Note: the PDK is modified. The flow below ran on ASAP7 with modified .lib files, in which the cells' delays, pin capacitances and power were randomly rescaled. The results are therefore not those of the original ASAP7. The other PDK files (.lef, .gds, wire RC) are unchanged.

$ cat src/rtl/pad_bank_power_sequencer.sv
// Bank power sequencer: sleep/deep-sleep entry, then VDD settle, isolation release and grouped pad enable on wake.
// Define PAD_RETENTION_EN to hold pad_out through low-power states via an RTN_LEVEL-qualified retention register.
module pad_bank_power_sequencer #(
    parameter int NUM_PADS          = 8,
    parameter int GROUP_SIZE        = 2,
    parameter int LIGHT_WAKE_CYCLES = 2,
    parameter int DEEP_WAKE_CYCLES  = 8,
    parameter int STAGGER_CYCLES    = 1
) (
    input  logic                clk,
    input  logic                rst,
    input  logic                sleep_req,
    input  logic                deep_sleep_req,
    input  logic                wakeup_req,
    input  logic [NUM_PADS-1:0] cfg_ds,
    input  logic [NUM_PADS-1:0] oe_mask,
    input  logic [NUM_PADS-1:0] A,
    output logic [2:0]          power_state,
    output logic [NUM_PADS-1:0] pad_out,
    output logic [NUM_PADS-1:0] IE,
    output logic [NUM_PADS-1:0] OE,
    output logic [NUM_PADS-1:0] DS,
    output logic                VDD_ON,
    output logic                ISO_EN,
    output logic                RTN_LEVEL,
    output logic                LSBIAS,
    output logic                wake_done
);
    localparam int G             = (NUM_PADS + GROUP_SIZE - 1) / GROUP_SIZE;
    localparam int STAGGER_TOTAL = G * STAGGER_CYCLES;
    localparam int CNT_MAX       = (DEEP_WAKE_CYCLES > STAGGER_TOTAL) ? DEEP_WAKE_CYCLES : STAGGER_TOTAL;
    localparam int CW            = $clog2(CNT_MAX + 1);

    typedef enum logic [2:0] {
        ST_ACTIVE   = 3'd0,
        ST_SLEEP    = 3'd1,
        ST_DEEP     = 3'd2,
        ST_WAKE_PWR = 3'd3,
        ST_WAKE_EN  = 3'd4
    } state_e;

    state_e              state_q, state_d;
    logic [CW-1:0]       cnt_q, cnt_d;
    logic [NUM_PADS-1:0] ie_q, ie_d, oe_q, oe_d, ds_q, ds_d, pad_q, pad_d;
    logic                vdd_q, vdd_d, iso_q, iso_d, rtn_q, rtn_d, lsb_q, lsb_d, done_q, done_d;
    logic [NUM_PADS-1:0] hold_val, en_mask;
    logic                go_deep, go_sleep;

`ifdef PAD_RETENTION_EN
    logic [NUM_PADS-1:0] ret_q;
    // Retention register freezes while RTN_LEVEL is asserted, so deep sleep restores from it.
    assign hold_val = rtn_q ? ret_q : pad_q;
    always_ff @(posedge clk) begin
        if (rst) ret_q <= '0;
        else if (!rtn_q) ret_q <= pad_d;
    end
`else
    assign hold_val = '0;
`endif

    always_comb begin
        state_d  = state_q;
        cnt_d    = cnt_q;
        ie_d     = ie_q;
        oe_d     = oe_q;
        ds_d     = ds_q;
        pad_d    = hold_val;
        vdd_d    = vdd_q;
        iso_d    = iso_q;
        rtn_d    = rtn_q;
        lsb_d    = lsb_q;
        done_d   = 1'b0;
        go_deep  = 1'b0;
        go_sleep = 1'b0;
        en_mask  = '0;
        unique case (state_q)
            ST_ACTIVE: begin
                if (deep_sleep_req)   go_deep  = 1'b1;
                else if (sleep_req)   go_sleep = 1'b1;
                else begin
                    ie_d  = '1;
                    oe_d  = oe_mask;
                    ds_d  = cfg_ds & oe_mask;
                    pad_d = A & oe_mask;
                end
            end
            ST_SLEEP: begin
                if (deep_sleep_req) go_deep = 1'b1;
                else if (!sleep_req && wakeup_req) begin
                    state_d = ST_WAKE_PWR;
                    cnt_d   = CW'(LIGHT_WAKE_CYCLES);
                    vdd_d   = 1'b1;
                end
            end
            ST_DEEP: begin
                if (!deep_sleep_req && wakeup_req) begin
                    state_d = ST_WAKE_PWR;
                    cnt_d   = CW'(DEEP_WAKE_CYCLES);
                    vdd_d   = 1'b1;
                end
            end
            ST_WAKE_PWR: begin
                if (deep_sleep_req)          go_deep  = 1'b1;
                else if (sleep_req)          go_sleep = 1'b1;
                else if (cnt_q <= CW'(1)) begin
                    state_d = ST_WAKE_EN;
                    cnt_d   = '0;
                    iso_d   = 1'b0;
                    rtn_d   = 1'b0;
                    lsb_d   = 1'b0;
                end else begin
                    cnt_d = cnt_q - CW'(1);
                end
            end
            ST_WAKE_EN: begin
                if (deep_sleep_req)   go_deep  = 1'b1;
                else if (sleep_req)   go_sleep = 1'b1;
                else begin
                    // cnt_q counts edges since entering WAKE_EN; group k opens once it reaches k*STAGGER_CYCLES.
                    for (int i = 0; i < NUM_PADS; i++)
                        en_mask[i] = int'(cnt_q) >= (i / GROUP_SIZE) * STAGGER_CYCLES;
                    if (int'(cnt_q) >= STAGGER_TOTAL - 1) begin
                        en_mask = '1;
                        state_d = ST_ACTIVE;
                        cnt_d   = '0;
                        done_d  = 1'b1;
                    end else if (int'(cnt_q) < CNT_MAX) begin
                        cnt_d = cnt_q + CW'(1);
                    end
                    ie_d  = en_mask;
                    oe_d  = oe_mask & en_mask;
                    ds_d  = cfg_ds & oe_mask & en_mask;
                    pad_d = (A & oe_mask & en_mask) | (hold_val & ~en_mask);
                end
            end
            default: state_d = ST_ACTIVE;
        endcase

        if (go_deep) begin
            state_d = ST_DEEP;
            cnt_d   = '0;
            ie_d    = '0;
            oe_d    = '0;
            ds_d    = '0;
            vdd_d   = 1'b0;
            iso_d   = 1'b1;
            rtn_d   = 1'b1;
            lsb_d   = 1'b1;
        end else if (go_sleep) begin
            state_d = ST_SLEEP;
            cnt_d   = '0;
            ie_d    = '0;
            oe_d    = '0;
            ds_d    = '0;
            vdd_d   = 1'b1;
            iso_d   = 1'b1;
            rtn_d   = 1'b0;
            lsb_d   = 1'b1;
        end
    end

    always_ff @(posedge clk) begin
        if (rst) begin
            state_q <= ST_ACTIVE;
            cnt_q   <= '0;
            ie_q    <= '1;
            oe_q    <= '0;
            ds_q    <= '0;
            pad_q   <= '0;
            vdd_q   <= 1'b1;
            iso_q   <= 1'b0;
            rtn_q   <= 1'b0;
            lsb_q   <= 1'b0;
            done_q  <= 1'b0;
        end else begin
            state_q <= state_d;
            cnt_q   <= cnt_d;
            ie_q    <= ie_d;
            oe_q    <= oe_d;
            ds_q    <= ds_d;
            pad_q   <= pad_d;
            vdd_q   <= vdd_d;
            iso_q   <= iso_d;
            rtn_q   <= rtn_d;
            lsb_q   <= lsb_d;
            done_q  <= done_d;
        end
    end

    assign power_state = state_q;
    assign pad_out     = pad_q;
    assign IE          = ie_q;
    assign OE          = oe_q;
    assign DS          = ds_q;
    assign VDD_ON      = vdd_q;
    assign ISO_EN      = iso_q;
    assign RTN_LEVEL   = rtn_q;
    assign LSBIAS      = lsb_q;
    assign wake_done   = done_q;
endmodule

$ cat config.mk
export PLATFORM = asap7
export DESIGN_NAME = pad_bank_power_sequencer
export DESIGN_NICKNAME = d
export VERILOG_FILES = /design/src/rtl/pad_bank_power_sequencer.sv
export SDC_FILE = /design/constraint.sdc
export NUM_CORES = 1
export LEC_CHECK = 0
export BC_NLDM_LIB_FILES = /design/modified/asap7sc7p5t_AO_RVT_FF_nldm_211120.lib /design/modified/asap7sc7p5t_INVBUF_RVT_FF_nldm_220122.lib /design/modified/asap7sc7p5t_OA_RVT_FF_nldm_211120.lib /design/modified/asap7sc7p5t_SIMPLE_RVT_FF_nldm_211120.lib /design/modified/asap7sc7p5t_SEQ_RVT_FF_nldm_220123.lib
export BUFFER_PORTS_ARGS = -buffer_cell BUFx2_ASAP7_75t_R
export CAP_MARGIN = 20
export CORE_ASPECT_RATIO = 1.5
export CORE_UTILIZATION = 55
export CORNER = BC
export CTS_CLUSTER_DIAMETER = 50
export DETAILED_ROUTE_END_ITERATION = 7
export GPL_TIMING_DRIVEN = 0
export PLACE_DENSITY = 0.84
export RECOVER_POWER = 50
export SYNTH_ARGS = -nofsm -noshare
export SYNTH_HDL_FRONTEND = slang
export SYNTH_SLANG_ARGS = --single-unit
$ cat constraint.sdc
# times in ps, capacitances in fF
create_clock -name clk -period 520 [get_ports clk]
set_input_delay 104 -clock clk [delete_from_list [all_inputs] [get_ports clk]]
set_output_delay 104 -clock clk [all_outputs]
set_load 2 [all_outputs]
$ cat asap7_excerpts/config.mk
# Excerpt of asap7/config.mk
# The design's config.mk overrides what is set with ?=.
export DONT_USE_CELLS          = *x1p*_ASAP7* *xp*_ASAP7*
export DONT_USE_CELLS          += SDF* ICG*
export MIN_ROUTING_LAYER       ?= M2
export MIN_CLK_ROUTING_LAYER   ?= M4
export MAX_ROUTING_LAYER       ?= M7
$ cat asap7_excerpts/tech.lef
# Excerpt of asap7/lef/asap7_tech_1x_201209.lef
LAYER M2
  TYPE ROUTING ;
  DIRECTION HORIZONTAL ;
  WIDTH 0.018 ;
  PITCH 0.045 0.036 ;
END M2
LAYER M3
  TYPE ROUTING ;
  DIRECTION VERTICAL ;
  PITCH 0.036 ;
  WIDTH 0.018 ;
END M3
LAYER M4
  TYPE ROUTING ;
  DIRECTION HORIZONTAL ;
  PITCH 0.048 ;
  WIDTH 0.024 ;
END M4
LAYER M5
  TYPE ROUTING ;
  DIRECTION VERTICAL ;
  PITCH 0.048 ;
  WIDTH 0.024 ;
END M5
LAYER M6
  TYPE ROUTING ;
  DIRECTION HORIZONTAL ;
  PITCH 0.064 ;
  WIDTH 0.032 ;
END M6
LAYER M7
  TYPE ROUTING ;
  DIRECTION VERTICAL ;
  PITCH 0.064 ;
  WIDTH 0.032 ;
  TYPE ROUTING ;
  DIRECTION VERTICAL ;
END M7
# Excerpt of asap7/lef/asap7sc7p5t_28_R_1x_220121a.lef
SITE asap7sc7p5t
  CLASS CORE ;
  SIZE 0.054 BY 0.270 ;
END asap7sc7p5t
$ cat asap7_excerpts/setRC.tcl
# Excerpt of asap7/setRC.tcl
# kohm/um and fF/um, for estimates until the routed wires are extracted.
set_layer_rc -layer M2 -resistance 4.62311E-02 -capacitance 1.84542E-01
set_layer_rc -layer M3 -resistance 3.63251E-02 -capacitance 1.53955E-01
set_layer_rc -layer M4 -resistance 2.03083E-02 -capacitance 1.89434E-01
set_layer_rc -layer M5 -resistance 1.93005E-02 -capacitance 1.71593E-01
set_layer_rc -layer M6 -resistance 1.18619E-02 -capacitance 1.76146E-01
set_layer_rc -layer M7 -resistance 1.25311E-02 -capacitance 1.47030E-01
set_wire_rc -signal -resistance 3.23151E-02 -capacitance 1.73323E-01
set_wire_rc -clock -resistance 5.13971E-02 -capacitance 1.44549E-01
$ cat asap7_excerpts/modified/cells.lib
/* Modified .lib (not the original ASAP7 values) */
/* An excerpt, not the whole library; the values are the modified ones that the flow read. It holds,
   for a selection of cell families, the type with the most total area after synthesis of run 1. It
   also covers part of the worst setup path after synthesis of run 1. Delay tables are given for
   some arcs of that path, cut to the rows and columns near its slews and loads. Where several
   tables fit an arc's edges, the slowest sets its delay; tables that set no delay on this path are
   left out. The other tables are samples, cut to their first index points. Units and nominal
   conditions, the same in each file, are given once. Everything else is left out. */
/* /design/modified/asap7sc7p5t_AO_RVT_FF_nldm_211120.lib (modified) */
library (asap7sc7p5t_AO_RVT_FF_nldm_211120) {
  delay_model : table_lookup;
  capacitive_load_unit (1,ff);
  leakage_power_unit : "1pW";
  time_unit : "1ps";
  voltage_unit : "1V";
  input_threshold_pct_fall : 50;
  input_threshold_pct_rise : 50;
  nom_voltage : 0.77;
  output_threshold_pct_fall : 50;
  output_threshold_pct_rise : 50;
  slew_lower_threshold_pct_fall : 10;
  slew_lower_threshold_pct_rise : 10;
  slew_upper_threshold_pct_fall : 90;
  slew_upper_threshold_pct_rise : 90;
  lu_table_template (delay_template_7x7_x1) {
    variable_1 : input_net_transition;
    variable_2 : total_output_net_capacitance;
  }
  cell (AO21x1_ASAP7_75t_R) {
    area : 0.08748;
    leakage_power () {
      value : 74.6337;
    }
    pin (Y) {
      direction : output;
      function : "(A1 * A2) + (B)";
      timing () {
        related_pin : "B";
        timing_sense : positive_unate;
        timing_type : combinational;
        when : "(!A1 * A2)";
        cell_fall (delay_template_7x7_x1) {
          index_1 ("10, 20");
          index_2 ("0.72, 1.44");
          values ( \
            "19.1598, 21.7596", \
            "21.6453, 24.2709" \
          );
        }
      }
    }
    pin (A1) {
      direction : input;
      capacitance : 0.601408;
    }
    pin (A2) {
      direction : input;
      capacitance : 0.615148;
    }
    pin (B) {
      direction : input;
      capacitance : 0.615429;
    }
  }
}
/* /design/modified/asap7sc7p5t_INVBUF_RVT_FF_nldm_220122.lib (modified) */
library (asap7sc7p5t_INVBUF_RVT_FF_nldm_211120) {
  lu_table_template (delay_template_7x7_x1) {
    variable_1 : input_net_transition;
    variable_2 : total_output_net_capacitance;
  }
  power_lut_template (power_template_7x7_x1) {
    variable_1 : input_transition_time;
    variable_2 : total_output_net_capacitance;
  }
  cell (BUFx2_ASAP7_75t_R) {
    area : 0.0729;
    leakage_power () {
      value : 107.853;
    }
    pin (Y) {
      direction : output;
      function : "A";
    }
    pin (A) {
      direction : input;
      capacitance : 0.542419;
    }
  }
  cell (BUFx6f_ASAP7_75t_R) {
    area : 0.1458;
    pin (Y) {
      direction : output;
      function : "A";
      timing () {
        related_pin : "A";
        timing_sense : positive_unate;
        timing_type : combinational;
        cell_fall (delay_template_7x7_x1) {
          index_1 ("10, 20");
          index_2 ("5.76, 11.52");
          values ( \
            "16.033, 18.9872", \
            "19.3506, 22.2507" \
          );
        }
      }
    }
    pin (A) {
      direction : input;
      capacitance : 1.25317;
    }
  }
  cell (INVx1_ASAP7_75t_R) {
    area : 0.04374;
    leakage_power () {
      value : 27.3976;
    }
    pin (Y) {
      direction : output;
      function : "!A";
      timing () {
        related_pin : "A";
        timing_sense : negative_unate;
        timing_type : combinational;
        cell_rise (delay_template_7x7_x1) {
          index_1 ("5, 10");
          index_2 ("0.72, 1.44");
          values ( \
            "5.3025, 7.31871", \
            "6.81146, 9.03558" \
          );
        }
      }
      internal_power () {
        related_pin : "A";
        rise_power (power_template_7x7_x1) {
          index_1 ("5, 10");
          index_2 ("0.72, 1.44");
          values ( \
            "0.299739, 0.308703", \
            "0.288597, 0.293992" \
          );
        }
      }
    }
    pin (A) {
      direction : input;
      capacitance : 0.861482;
    }
  }
}
/* /design/modified/asap7sc7p5t_OA_RVT_FF_nldm_211120.lib (modified) */
library (asap7sc7p5t_OA_RVT_FF_nldm_211120) {
  lu_table_template (delay_template_7x7_x1) {
    variable_1 : input_net_transition;
    variable_2 : total_output_net_capacitance;
  }
  cell (OA211x2_ASAP7_75t_R) {
    area : 0.11664;
    leakage_power () {
      value : 76.909;
    }
    pin (Y) {
      direction : output;
      function : "(A1 * B * C) + (A2 * B * C)";
    }
    pin (A1) {
      direction : input;
      capacitance : 0.573636;
    }
    pin (A2) {
      direction : input;
      capacitance : 0.604644;
    }
    pin (B) {
      direction : input;
      capacitance : 0.463238;
    }
    pin (C) {
      direction : input;
      capacitance : 0.474097;
    }
  }
  cell (OA21x2_ASAP7_75t_R) {
    area : 0.10206;
    pin (Y) {
      direction : output;
      function : "(A1 * B) + (A2 * B)";
      timing () {
        related_pin : "A1";
        timing_sense : positive_unate;
        timing_type : combinational;
        cell_fall (delay_template_7x7_x1) {
          index_1 ("10, 20");
          index_2 ("1.44, 2.88, 5.76");
          values ( \
            "24.9167, 28.3398, 34.0261", \
            "27.9515, 31.3639, 37.0087" \
          );
        }
      }
      timing () {
        related_pin : "A2";
        timing_sense : positive_unate;
        timing_type : combinational;
        cell_fall (delay_template_7x7_x1) {
          index_1 ("5, 10");
          index_2 ("1.44, 2.88");
          values ( \
            "23.3093, 26.7386", \
            "25.2373, 28.5962" \
          );
        }
      }
    }
    pin (A1) {
      direction : input;
      capacitance : 0.655458;
    }
    pin (A2) {
      direction : input;
      capacitance : 0.687399;
    }
    pin (B) {
      direction : input;
      capacitance : 0.6745;
    }
  }
}
/* /design/modified/asap7sc7p5t_SIMPLE_RVT_FF_nldm_211120.lib (modified) */
library (asap7sc7p5t_SIMPLE_RVT_FF_nldm_250407) {
  lu_table_template (delay_template_7x7) {
    variable_1 : input_net_transition;
    variable_2 : total_output_net_capacitance;
  }
  power_lut_template (power_template_7x7) {
    variable_1 : input_transition_time;
    variable_2 : total_output_net_capacitance;
  }
  cell (AND2x2_ASAP7_75t_R) {
    area : 0.08748;
    cell_leakage_power : 87.7339;
    leakage_power () {
      value : 87.7339;
    }
    pin (Y) {
      direction : output;
      function : "(A * B)";
      timing () {
        related_pin : "A";
        timing_sense : positive_unate;
        timing_type : combinational;
        cell_rise (delay_template_7x7) {
          index_1 ("5, 10, 20");
          index_2 ("1.44, 2.88");
          values ( \
            "15.8326, 18.5436", \
            "16.8894, 19.5978", \
            "18.7754, 21.4982" \
          );
        }
      }
      internal_power () {
        related_pin : "B";
        rise_power (power_template_7x7) {
          index_1 ("5, 10, 20");
          index_2 ("1.44, 2.88");
          values ( \
            "0.76804, 0.793688", \
            "0.756427, 0.778845", \
            "0.741811, 0.755678" \
          );
        }
      }
    }
    pin (A) {
      direction : input;
      capacitance : 0.605114;
    }
    pin (B) {
      direction : input;
      capacitance : 0.617402;
    }
  }
  cell (NAND2x1_ASAP7_75t_R) {
    area : 0.08748;
    cell_leakage_power : 56.2276;
    leakage_power () {
      value : 56.2276;
    }
    pin (Y) {
      direction : output;
      function : "(!A) + (!B)";
      timing () {
        related_pin : "A";
        timing_sense : negative_unate;
        timing_type : combinational;
        cell_rise (delay_template_7x7) {
          index_1 ("5, 10, 20");
          index_2 ("0.72, 1.44");
          values ( \
            "6.2815, 7.90333", \
            "7.60912, 9.24064", \
            "9.95838, 11.8996" \
          );
        }
      }
    }
    pin (A) {
      direction : input;
      capacitance : 1.01424;
    }
    pin (B) {
      direction : input;
      capacitance : 1.01572;
    }
  }
  cell (NOR2x1_ASAP7_75t_R) {
    area : 0.08748;
    cell_leakage_power : 46.7904;
    leakage_power () {
      value : 46.7904;
    }
    pin (Y) {
      direction : output;
      function : "(!A * !B)";
      timing () {
        related_pin : "B";
        timing_sense : negative_unate;
        timing_type : combinational;
        cell_fall (delay_template_7x7) {
          index_1 ("10, 20, 40");
          index_2 ("0.72, 1.44, 2.88");
          values ( \
            "5.24937, 6.71352, 9.30861", \
            "6.51961, 8.45561, 11.5516", \
            "8.22599, 10.7425, 14.8055" \
          );
        }
      }
    }
    pin (A) {
      direction : input;
      capacitance : 1.32912;
    }
    pin (B) {
      direction : input;
      capacitance : 1.34711;
    }
  }
  cell (OR2x2_ASAP7_75t_R) {
    area : 0.08748;
    cell_leakage_power : 108.935;
    leakage_power () {
      value : 108.935;
    }
    pin (Y) {
      direction : output;
      function : "(A) + (B)";
      timing () {
        related_pin : "A";
        timing_sense : positive_unate;
        timing_type : combinational;
        cell_rise (delay_template_7x7) {
          index_1 ("5, 10, 20");
          index_2 ("1.44, 2.88");
          values ( \
            "10.8556, 12.6456", \
            "12.0417, 13.8271", \
            "14.2773, 16.0626" \
          );
        }
      }
    }
    pin (A) {
      direction : input;
      capacitance : 0.757837;
    }
    pin (B) {
      direction : input;
      capacitance : 0.755095;
    }
  }
  cell (XNOR2x2_ASAP7_75t_R) {
    area : 0.16038;
    cell_leakage_power : 165.171;
    leakage_power () {
      value : 165.171;
    }
    pin (Y) {
      direction : output;
      function : "(A * B) + (!A * !B)";
      timing () {
        related_pin : "A";
        timing_sense : non_unate;
        timing_type : combinational;
        cell_rise (delay_template_7x7) {
          index_1 ("5, 10, 20");
          index_2 ("1.44, 2.88");
          values ( \
            "16.1735, 17.9421", \
            "17.0747, 18.8475", \
            "18.6521, 20.4226" \
          );
        }
      }
    }
    pin (A) {
      direction : input;
      capacitance : 1.32033;
    }
    pin (B) {
      direction : input;
      capacitance : 1.23749;
    }
  }
}
/* /design/modified/asap7sc7p5t_SEQ_RVT_FF_nldm_220123.lib (modified) */
library (asap7sc7p5t_SEQ_RVT_FF_nldm_220123) {
  lu_table_template (delay_template_7x7) {
    variable_1 : input_net_transition;
    variable_2 : total_output_net_capacitance;
  }
  power_lut_template (passive_power_template_7x1) {
    variable_1 : input_transition_time;
  }
  cell (DFFHQNx1_ASAP7_75t_R) {
    area : 0.2916;
    leakage_power () {
      value : 201.935;
    }
    pin (QN) {
      direction : output;
      function : "IQN";
      timing () {
        related_pin : "CLK";
        timing_sense : non_unate;
        timing_type : rising_edge;
        cell_rise (delay_template_7x7) {
          index_1 ("5, 10, 20");
          index_2 ("0.72, 1.44");
          values ( \
            "30.717, 33.7484", \
            "32.1483, 35.1436", \
            "34.4814, 37.5147" \
          );
        }
      }
    }
    pin (CLK) {
      direction : input;
      capacitance : 0.579431;
      internal_power () {
        when : "(!D * !QN)";
        fall_power (passive_power_template_7x1) {
          index_1 ("5, 10, 20");
          values ( \
            "1.02191, 1.01366, 1.00632" \
          );
        }
      }
    }
    pin (D) {
      direction : input;
      capacitance : 0.689698;
    }
    ff (IQN,IQNN) {
      clocked_on : "CLK";
      next_state : "!D";
    }
  }
}
The following results are with the modified .lib, not the original.
* The excerpt's cells in the synthesized netlist of run 1
Cells by type:
- DFFHQNx1 | number 39, total area 11.372 sq um
- AND2x2 | number 25, total area 2.187 sq um
- INVx1 | number 41, total area 1.793 sq um
- AO21x1 | number 18, total area 1.575 sq um
- OA211x2 | number 12, total area 1.400 sq um
- BUFx2 | number 17, total area 1.239 sq um
- NAND2x1 | number 13, total area 1.137 sq um
- OA21x2 | number 9, total area 0.919 sq um
- NOR2x1 | number 6, total area 0.525 sq um
- OR2x2 | number 5, total area 0.437 sq um
- BUFx6f | number 2, total area 0.292 sq um
- XNOR2x2 | number 1, total area 0.160 sq um
- other types (17) | number 60, total area 6.605 sq um
- all cells | number 248, total area 29.641 sq um

* Cell delays on the worst setup path before layout of run 1
No wires, ideal clock.
Start of the path: path kind input -> register, input arrival 104.0 ps
Arcs:
- BUFx2 | timing arc A->Y, transitions rise->rise, slew at the input 0.0 ps, fanout 9, load capacitance 6.38 fF, cell delay 19.8 ps
- NOR2x1 | timing arc B->Y, transitions rise->fall, slew at the input 23.3 ps, fanout 1, load capacitance 0.60 fF, cell delay 6.5 ps
- OA211x2 | timing arc A2->Y, transitions fall->fall, slew at the input 6.9 ps, fanout 1, load capacitance 0.62 fF, cell delay 29.2 ps
- AO21x1 | timing arc B->Y, transitions fall->fall, slew at the input 12.8 ps, fanout 1, load capacitance 0.69 fF, cell delay 19.7 ps
- OA21x2 | timing arc A2->Y, transitions fall->fall, slew at the input 8.4 ps, fanout 1, load capacitance 1.25 fF, cell delay 24.2 ps
- BUFx6f | timing arc A->Y, transitions fall->fall, slew at the input 10.5 ps, fanout 7, load capacitance 6.35 fF, cell delay 16.5 ps
- OA211x2 | timing arc C->Y, transitions fall->fall, slew at the input 9.4 ps, fanout 1, load capacitance 0.66 fF, cell delay 37.1 ps
- OA21x2 | timing arc A1->Y, transitions fall->fall, slew at the input 12.8 ps, fanout 1, load capacitance 0.69 fF, cell delay 24.0 ps
At the end point: arrival 281.1 ps, required time 511.3 ps, setup slack 230.2 ps

The following results are with the modified .lib, not the original.
==> metrics.md, run 1 <==
| Metric | Value |
|---|---|
| Seq/Total Area, Yosys | 38.4% |
| Fraction of registers with async set/reset | 0% |
| Drc violations | 0 |
| Clk pin slew, worst setup/hold paths | 28 ps |
| Max_slew headroom | 86.4% |
| Crit-path max FO | 10 |
| Hold Slack | 49.0 ps |
| Pleak | 26.1 nW |
| CP peak stage delay | 43 ps |
| Count of different cell masters after synthesis | 29 |
| Pins Over Slew Limit | 0 |
| Vias/cell | 5.84 |
| CTS Hold Bufs | 0 |
| Via Count | 2262 |
| WL M2 | 204 µm |
| WL/cell | 1.52 µm |
| Post-CTS sizing | 0 |
| Worst-Margin Slew | 43.7 ps |
| Antenna Cells | 0 |
| Peak VDD IR | 0.00243 V |
| Largest area contributor in the netlist | DFFHQNx1 |
| Setup crit end kind | flip-flop |
| Final setup fails | 0 |
| Die W | 7.99 µm |
| Ports | 69 |
| Synth Instances | 248 |
| Clk_skew | 3.10 ps |
| Power Density | 14300 nW/µm² |
| Commonest non-fill, non-tap cell in the layout | BUFx2 |
| GR Util All Layers | 8.51% |
| Synthesis-to-finish area growth | 24.6% |
| Syn. warnings | 1 |
| ANT nets after route | 0 |
| Final period util | 49.0% |
| Crit-path cells | BUFx2, INVx1, AO21x1, AO21x1, BUFx2, AND2x2, BUFx2, OA211x2 |
| Share of the synthesized area in the top cell type | 38.4% |
| Crit Path Class | in -> reg |
| Placed Area | 36.3 µm² |
| Area of the mapped netlist | 29.6 µm² |
| CTS buffer count | 5 |
| Status | finished, final reports clean |
| Yosys reg bits | 39 |
| Synth area leaders | DFFHQNx1 38%, AND2x2 7.4%, INVx1 6.1% |
| Max Cap Viol | 0 |
| Final hold vios | 0 |
| CP max stage cell | OA211x2 |
| Cell family with most CP delay | buffers and inverters |
| Critical Path Most Common Cell | BUFx2 |
| Total gr overflow | 0 |
| Worst hold path type | reg -> reg |
| Buf/Inv on CP | 4 |
| Clk buf depth | 2 |
| Vias in the first global route | 2154 |
| Most common flop cell mapped by yosys | DFFHQNx1 |
| Arr. time, crit path | 294 ps |
| Most frequent cells in the layout | 87 x BUFx2, 41 x INVx1, 39 x DFFHQNx1 |
| Startpoint Class | input port |
| Site Rows | 33 |
| Total Wirelength | 587 µm |
| Share of cells above drive strength 1 | 46.7% |
| Total core area | 52.9 µm² |
| Mean Syn Cell Area | 0.120 µm² |
| Port Buffer Count | 65 |
| Min cycle time layout | 255 ps |
| Number of fill cells in the layout | 305 |
| Clock root cell | BUFx2 |
| Fin Setup TNS | 0 ps |
| Placed wire-length estimate | 477 µm |
| Max frequency | 3920 MHz |
| RSZ-0062 raised after global routing | false |
| M3 routed WL | 300 µm |
| Iter 0 DRT Violations | 15 |
| Largest net degree at the start of global routing | 12 |
| Die height | 11.0 µm |
| Gpl congestion | 0.518 |
| Die area | 87.9 µm² |
| Htree depth | 2 |
| Layout net count | 349 |
| Worst-Skew Late Latency | 42 ps |
| M4 WL | 47 µm |
| Final Instance Area | 36.9 µm² |
| Synthesized net count | 277 |
| Drt pass-1 iters | 2 |
| TritonCTS clock tree | built |
| Post-CTS Setup Inserts | 0 |
| Initial Util | 56.0% |
| Critical Path RT | 560 ps |
| First-pass GRT wire length | 971 µm |
| Clock Sinks | 39 |
==> sequential cells by signal (all words and copies together) (netlist names) <==
register	count
DS	8
OE	8
pad_out	8
IE	4
cnt_q	4
power_state	3
LSBIAS	1
RTN_LEVEL	1
VDD_ON	1
wake_done	1
==> tightest hold or removal path: stages (launching register included) <==
cell      delay (ps)
DFFHQNx1          37
AO21x1            16
AOI21x1            8
==> synth_stat cells, types with 4 or more instances <==
cell,instances
OR2x2,5
NOR2x1,6
OR3x1,4
AND3x1,18
AOI21x1,6
INVx1,41
NAND2x1,13
AO21x1,18
OA211x2,12
AND2x2,25
OA21x2,9
OAI21x1,5
AO22x1,6
AND4x1,7
DFFHQNx1,39
BUFx2,17
==> kinds of logic after synthesis <==
group | synth area share, %
flip-flops | 38.4
AND/OR/NAND/NOR | 25.7
buffers and inverters | 13.0
AO/OA/AOI/OAI | 21.9
XOR/XNOR | 1.08
==> report_power, final <==
group	internal (mW)	total (mW)	switching [mW]	leakage, nW
logic	0.144	0.265	0.121	17.2
clock network	0.0269	0.0658	0.0390	0.486
registers	0.191	0.198	0.00696	8.43
total	0.362	0.529	0.167	26.1
==> final timing paths <==
check / from / end / slack, ps / depth (start not counted)
worst min-delay path: LSBIAS / LSBIAS / 49 / 2
worst max register to register: power_state[1] / cnt_q[0] / 285 / 8
worst max-delay path: deep_sleep_req / OE[1] / 265 / 8
worst min register to register: LSBIAS / LSBIAS / 49 / 2
==> metrics by stage <==
step | power, mW | cells | setup WS [ps] | utilization, %
after floorplan | 0.426 | 248 | 230 | -
after global placement | 0.468 | 379 | 217 | 68.6
after detailed placement | 0.470 | 379 | 215 | 68.6
after CTS | 0.530 | 387 | 267 | 69.8
after global routing | 0.544 | 387 | 263 | 69.8
final | 0.529 | 387 | 265 | 69.8
==> routing by layer <==
layer | share of wire [%] | global-route usage, %
M7 | 0 | 0
M6 | 0 | 0
M5 | 5.6 | 4.13
M4 | 8.0 | 2.30
M3 | 51 | 18.2
M2 | 35 | 16.8
==> final cells by class <==
cell class                 count  area, µm²  area share [%]
multi-input combinational    145       14.4            39.0
sequential                    39       11.4            30.8
timing repair buffer          65       4.74            12.8
inverter                      44       2.06            5.57
tap                           66       1.92            5.21
buffer                        20       1.79            4.86
clock buffer                   7      0.569            1.54
clock inverter                 1     0.0583           0.158
Power figures use the tool's default switching activity.
==> run 2, diff against run 1 <==
--- a/config.mk
+++ b/config.mk
@@ -5,16 +5,17 @@
 export SDC_FILE = /design/constraint.sdc
 export NUM_CORES = 1
 export LEC_CHECK = 0
+export ABC_AREA = 1
 export BC_NLDM_LIB_FILES = /design/modified/asap7sc7p5t_AO_RVT_FF_nldm_211120.lib /design/modified/asap7sc7p5t_INVBUF_RVT_FF_nldm_220122.lib /design/modified/asap7sc7p5t_OA_RVT_FF_nldm_211120.lib /design/modified/asap7sc7p5t_SIMPLE_RVT_FF_nldm_211120.lib /design/modified/asap7sc7p5t_SEQ_RVT_FF_nldm_220123.lib
 export BUFFER_PORTS_ARGS = -buffer_cell BUFx2_ASAP7_75t_R
 export CAP_MARGIN = 20
 export CORE_ASPECT_RATIO = 1.5
-export CORE_UTILIZATION = 55
+export CORE_UTILIZATION = 48
 export CORNER = BC
 export CTS_CLUSTER_DIAMETER = 50
 export DETAILED_ROUTE_END_ITERATION = 7
 export GPL_TIMING_DRIVEN = 0
-export PLACE_DENSITY = 0.84
+export PLACE_DENSITY = 0.77
 export RECOVER_POWER = 50
 export SYNTH_ARGS = -nofsm -noshare
 export SYNTH_HDL_FRONTEND = slang
==> constraint.sdc (replaced) <==
# times in ps, capacitances in fF
create_clock -name clk -period 210 [get_ports clk]
set_input_delay 42 -clock clk [delete_from_list [all_inputs] [get_ports clk]]
set_output_delay 42 -clock clk [all_outputs]
set_load 2 [all_outputs]
The following results are with the modified .lib, not the original.
==> run 2 against run 1 <==
Wire length is 4.1% higher. Largest cell class unchanged. Area after synthesis grew 10%. First-iteration DRC count increased by 93%. Highest routed layer unchanged. Setup slack worse by 250 ps. Sequential power grew to 2.7 times the previous value. Final cell count grew 11%.
==> metrics.md, run 2 <==
| Metric | Value |
|---|---|
| Startpoint Class | flip-flop |
| CP max stage cell | DFFHQNx1 |
| Total core area | 66.9 µm² |
| Iter 0 DRT Violations | 29 |
| Cell family with most CP delay | simple AND/OR/NAND/NOR gates |
| Max frequency | 5070 MHz |
| Die area | 106 µm² |
| Port Buffer Count | 66 |
| Final period util | 93.9% |
| Pre-CTS setup slack | -2.50 ps |
| Min cycle time layout | 197 ps |
| Antenna Cells | 0 |
| Synth Instances | 280 |
| Total gr overflow | 0 |
| Seq/Total Area, Yosys | 34.7% |
| Most common flop cell mapped by yosys | DFFHQNx1 |
| Largest area contributor in the netlist | DFFHQNx1 |
| Buf/Inv on CP | 3 |
| Most frequent cells in the layout | 77 x BUFx2, 53 x NOR2x1, 51 x INVx1 |
| CP peak stage delay | 36 ps |
| Critical Path RT | 246 ps |
| Htree depth | 2 |
| Largest net degree at the start of global routing | 13 |
| Hold Slack | 8.54 ps |
| Layout net count | 385 |
| RSZ-0062 raised after global routing | false |
| Share of cells above drive strength 1 | 33.9% |
| Max Cap Viol | 0 |
| Initial Util | 49.0% |
| Count of different cell masters after synthesis | 27 |
| Clk pin slew, worst setup/hold paths | 32 ps |
| M2 Track Usage GR | 14.2% |
| Pins Over Slew Limit | 0 |
| Mean Syn Cell Area | 0.117 µm² |
| Area of the mapped netlist | 32.7 µm² |
| GR Util All Layers | 7.47% |
| Final hold vios | 0 |
| Fin util | 61.1% |
| Pleak | 28.1 nW |
| ANT nets after route | 0 |
| Die W | 8.74 µm |
| Clk buf depth | 2 |
| Setup crit end kind | flip-flop |
| Clk_skew | 4.09 ps |
| Site Rows | 37 |
| Status | finished, final reports clean |
| Cell Count, Final, Fillers Out | 431 |
| Drt pass-1 iters | 2 |
| Post-synth top cells | 54 x NOR2x1, 52 x INVx1, 40 x NAND2x1 |
| Ports | 69 |
| Placed insts | 420 |
| Total Wirelength | 611 µm |
| Worst-Margin Slew | 43.8 ps |
| M3 GRT Util | 16.3% |
| CTS buffer count | 5 |
| Share of the synthesized area in the top cell type | 34.7% |
| Die height | 12.1 µm |
| Synth area leaders | DFFHQNx1 35%, NOR2x1 14%, NAND2x1 11% |
| Peak VDD IR | 0.00874 V |
| Crit Path Class | reg -> reg |
| Power Density | 42300 nW/µm² |
| Commonest non-fill, non-tap cell in the layout | BUFx2 |
| Fin Setup TNS | 0 ps |
| Yosys reg bits | 39 |
| Vias in the first global route | 2329 |
| Syn. warnings | 1 |
| Fraction of registers with async set/reset | 0% |
| Total power | 1.73 mW |
| Gpl congestion | 0.529 |
| Final setup fails | 0 |
| Crit-path max FO | 8 |
| Max_slew headroom | 86.3% |
| TritonCTS clock tree | built |
| Most frequent cell after synthesis | NOR2x1 |
| Worst-Skew Late Latency | 44 ps |
| Setup ws final | 12.8 ps |
| Synthesis-to-finish area growth | 24.8% |
| WL/cell | 1.42 µm |
| Final Instance Area | 40.9 µm² |
| Via Count | 2273 |
| Worst hold path type | in -> reg |
| Gr busiest metal | M3 |
| Arr. time, crit path | 233 ps |
| Critical Path Most Common Cell | NAND2x1 |
| M4 Resource Use GR | 1.98% |
| Clock root cell | BUFx2 |
| Placed wire-length estimate | 512 µm |
| Synthesized net count | 309 |
| Placed Area | 39.7 µm² |
| Vias/cell | 5.27 |
| Crit-path cells | BUFx3, NAND2x2, NOR2x2, INVx1, NAND2x1, NAND2x1, NAND2x1, NOR2x2, INVx2, NAND2x1, NAND2x1, NOR2x1 |
| First-pass GRT wire length | 1020 µm |
| Clock Sinks | 39 |
| Drc violations | 0 |
run 2: cell count changes in the layout (fill, tap and decap cells not counted), sizes merged, moves of 6 or more:
cell | before | now
OA211 | 12 | 0
NAND3 | 1 | 8
AND2 | 26 | 7
NAND2 | 13 | 44
AOI21 | 6 | 12
AO22 | 6 | 0
NOR2 | 6 | 57
AO21 | 18 | 9
INV | 45 | 60
AND3 | 18 | 11
run 2: what timing repair did:
action,CTS,global route
pin swaps,1,1
resized for setup,0,2
setup buffers,1,2
hold buffers,0,0
endpoints found under the setup margin,1,5
run 2: kinds of logic (layout without fill, tap and decap cells):
| logic type | Yosys count | in the layout | synth area share, % |
|---|---|---|---|
| simple gates | 137 | 137 | 40.4 |
| buf+inv | 71 | 148 | 13.7 |
| flops | 39 | 39 | 34.7 |
| compound gates | 33 | 33 | 11.1 |
run 2: area by class of cell:
type / instances / area [µm²]
inverter: 59 / 2.96
multi-input combinational: 170 / 16.9
tap: 74 / 2.16
timing repair buffer: 69 / 5.13
sequential: 39 / 11.4
clock buffer: 7 / 0.656
clock inverter: 1 / 0.0875
buffer: 12 / 1.55
fill: 423 / 26.0
run 2: power breakdown:
part | switching (mW) | internal, mW | leakage (nW)
registers | 0.0293 | 0.500 | 8.42
logic | 0.570 | 0.441 | 19.0
clock network | 0.105 | 0.0824 | 0.648
run 2: metal layers:
metal / share of wire, % / wire [µm] / vias to the layer above
M7: 0 / 0 / -
M3: 52 / 315 / 90
M1: - / - / 987
M5: 6.2 / 38 / 0
M2: 36 / 220 / 1156
M6: 0 / 0 / 0
M4: 5.9 / 36 / 40
run 2: worst paths after layout:
path	startpoint	cells past startpoint	slack, ps	to
worst max-delay path	power_state[1]	12	13	cnt_q[1]
worst min-delay path	A[4]	2	9	pad_out[4]
worst max register to register	power_state[1]	12	13	cnt_q[1]
worst min register to register	DS[3]	3	45	DS[3]
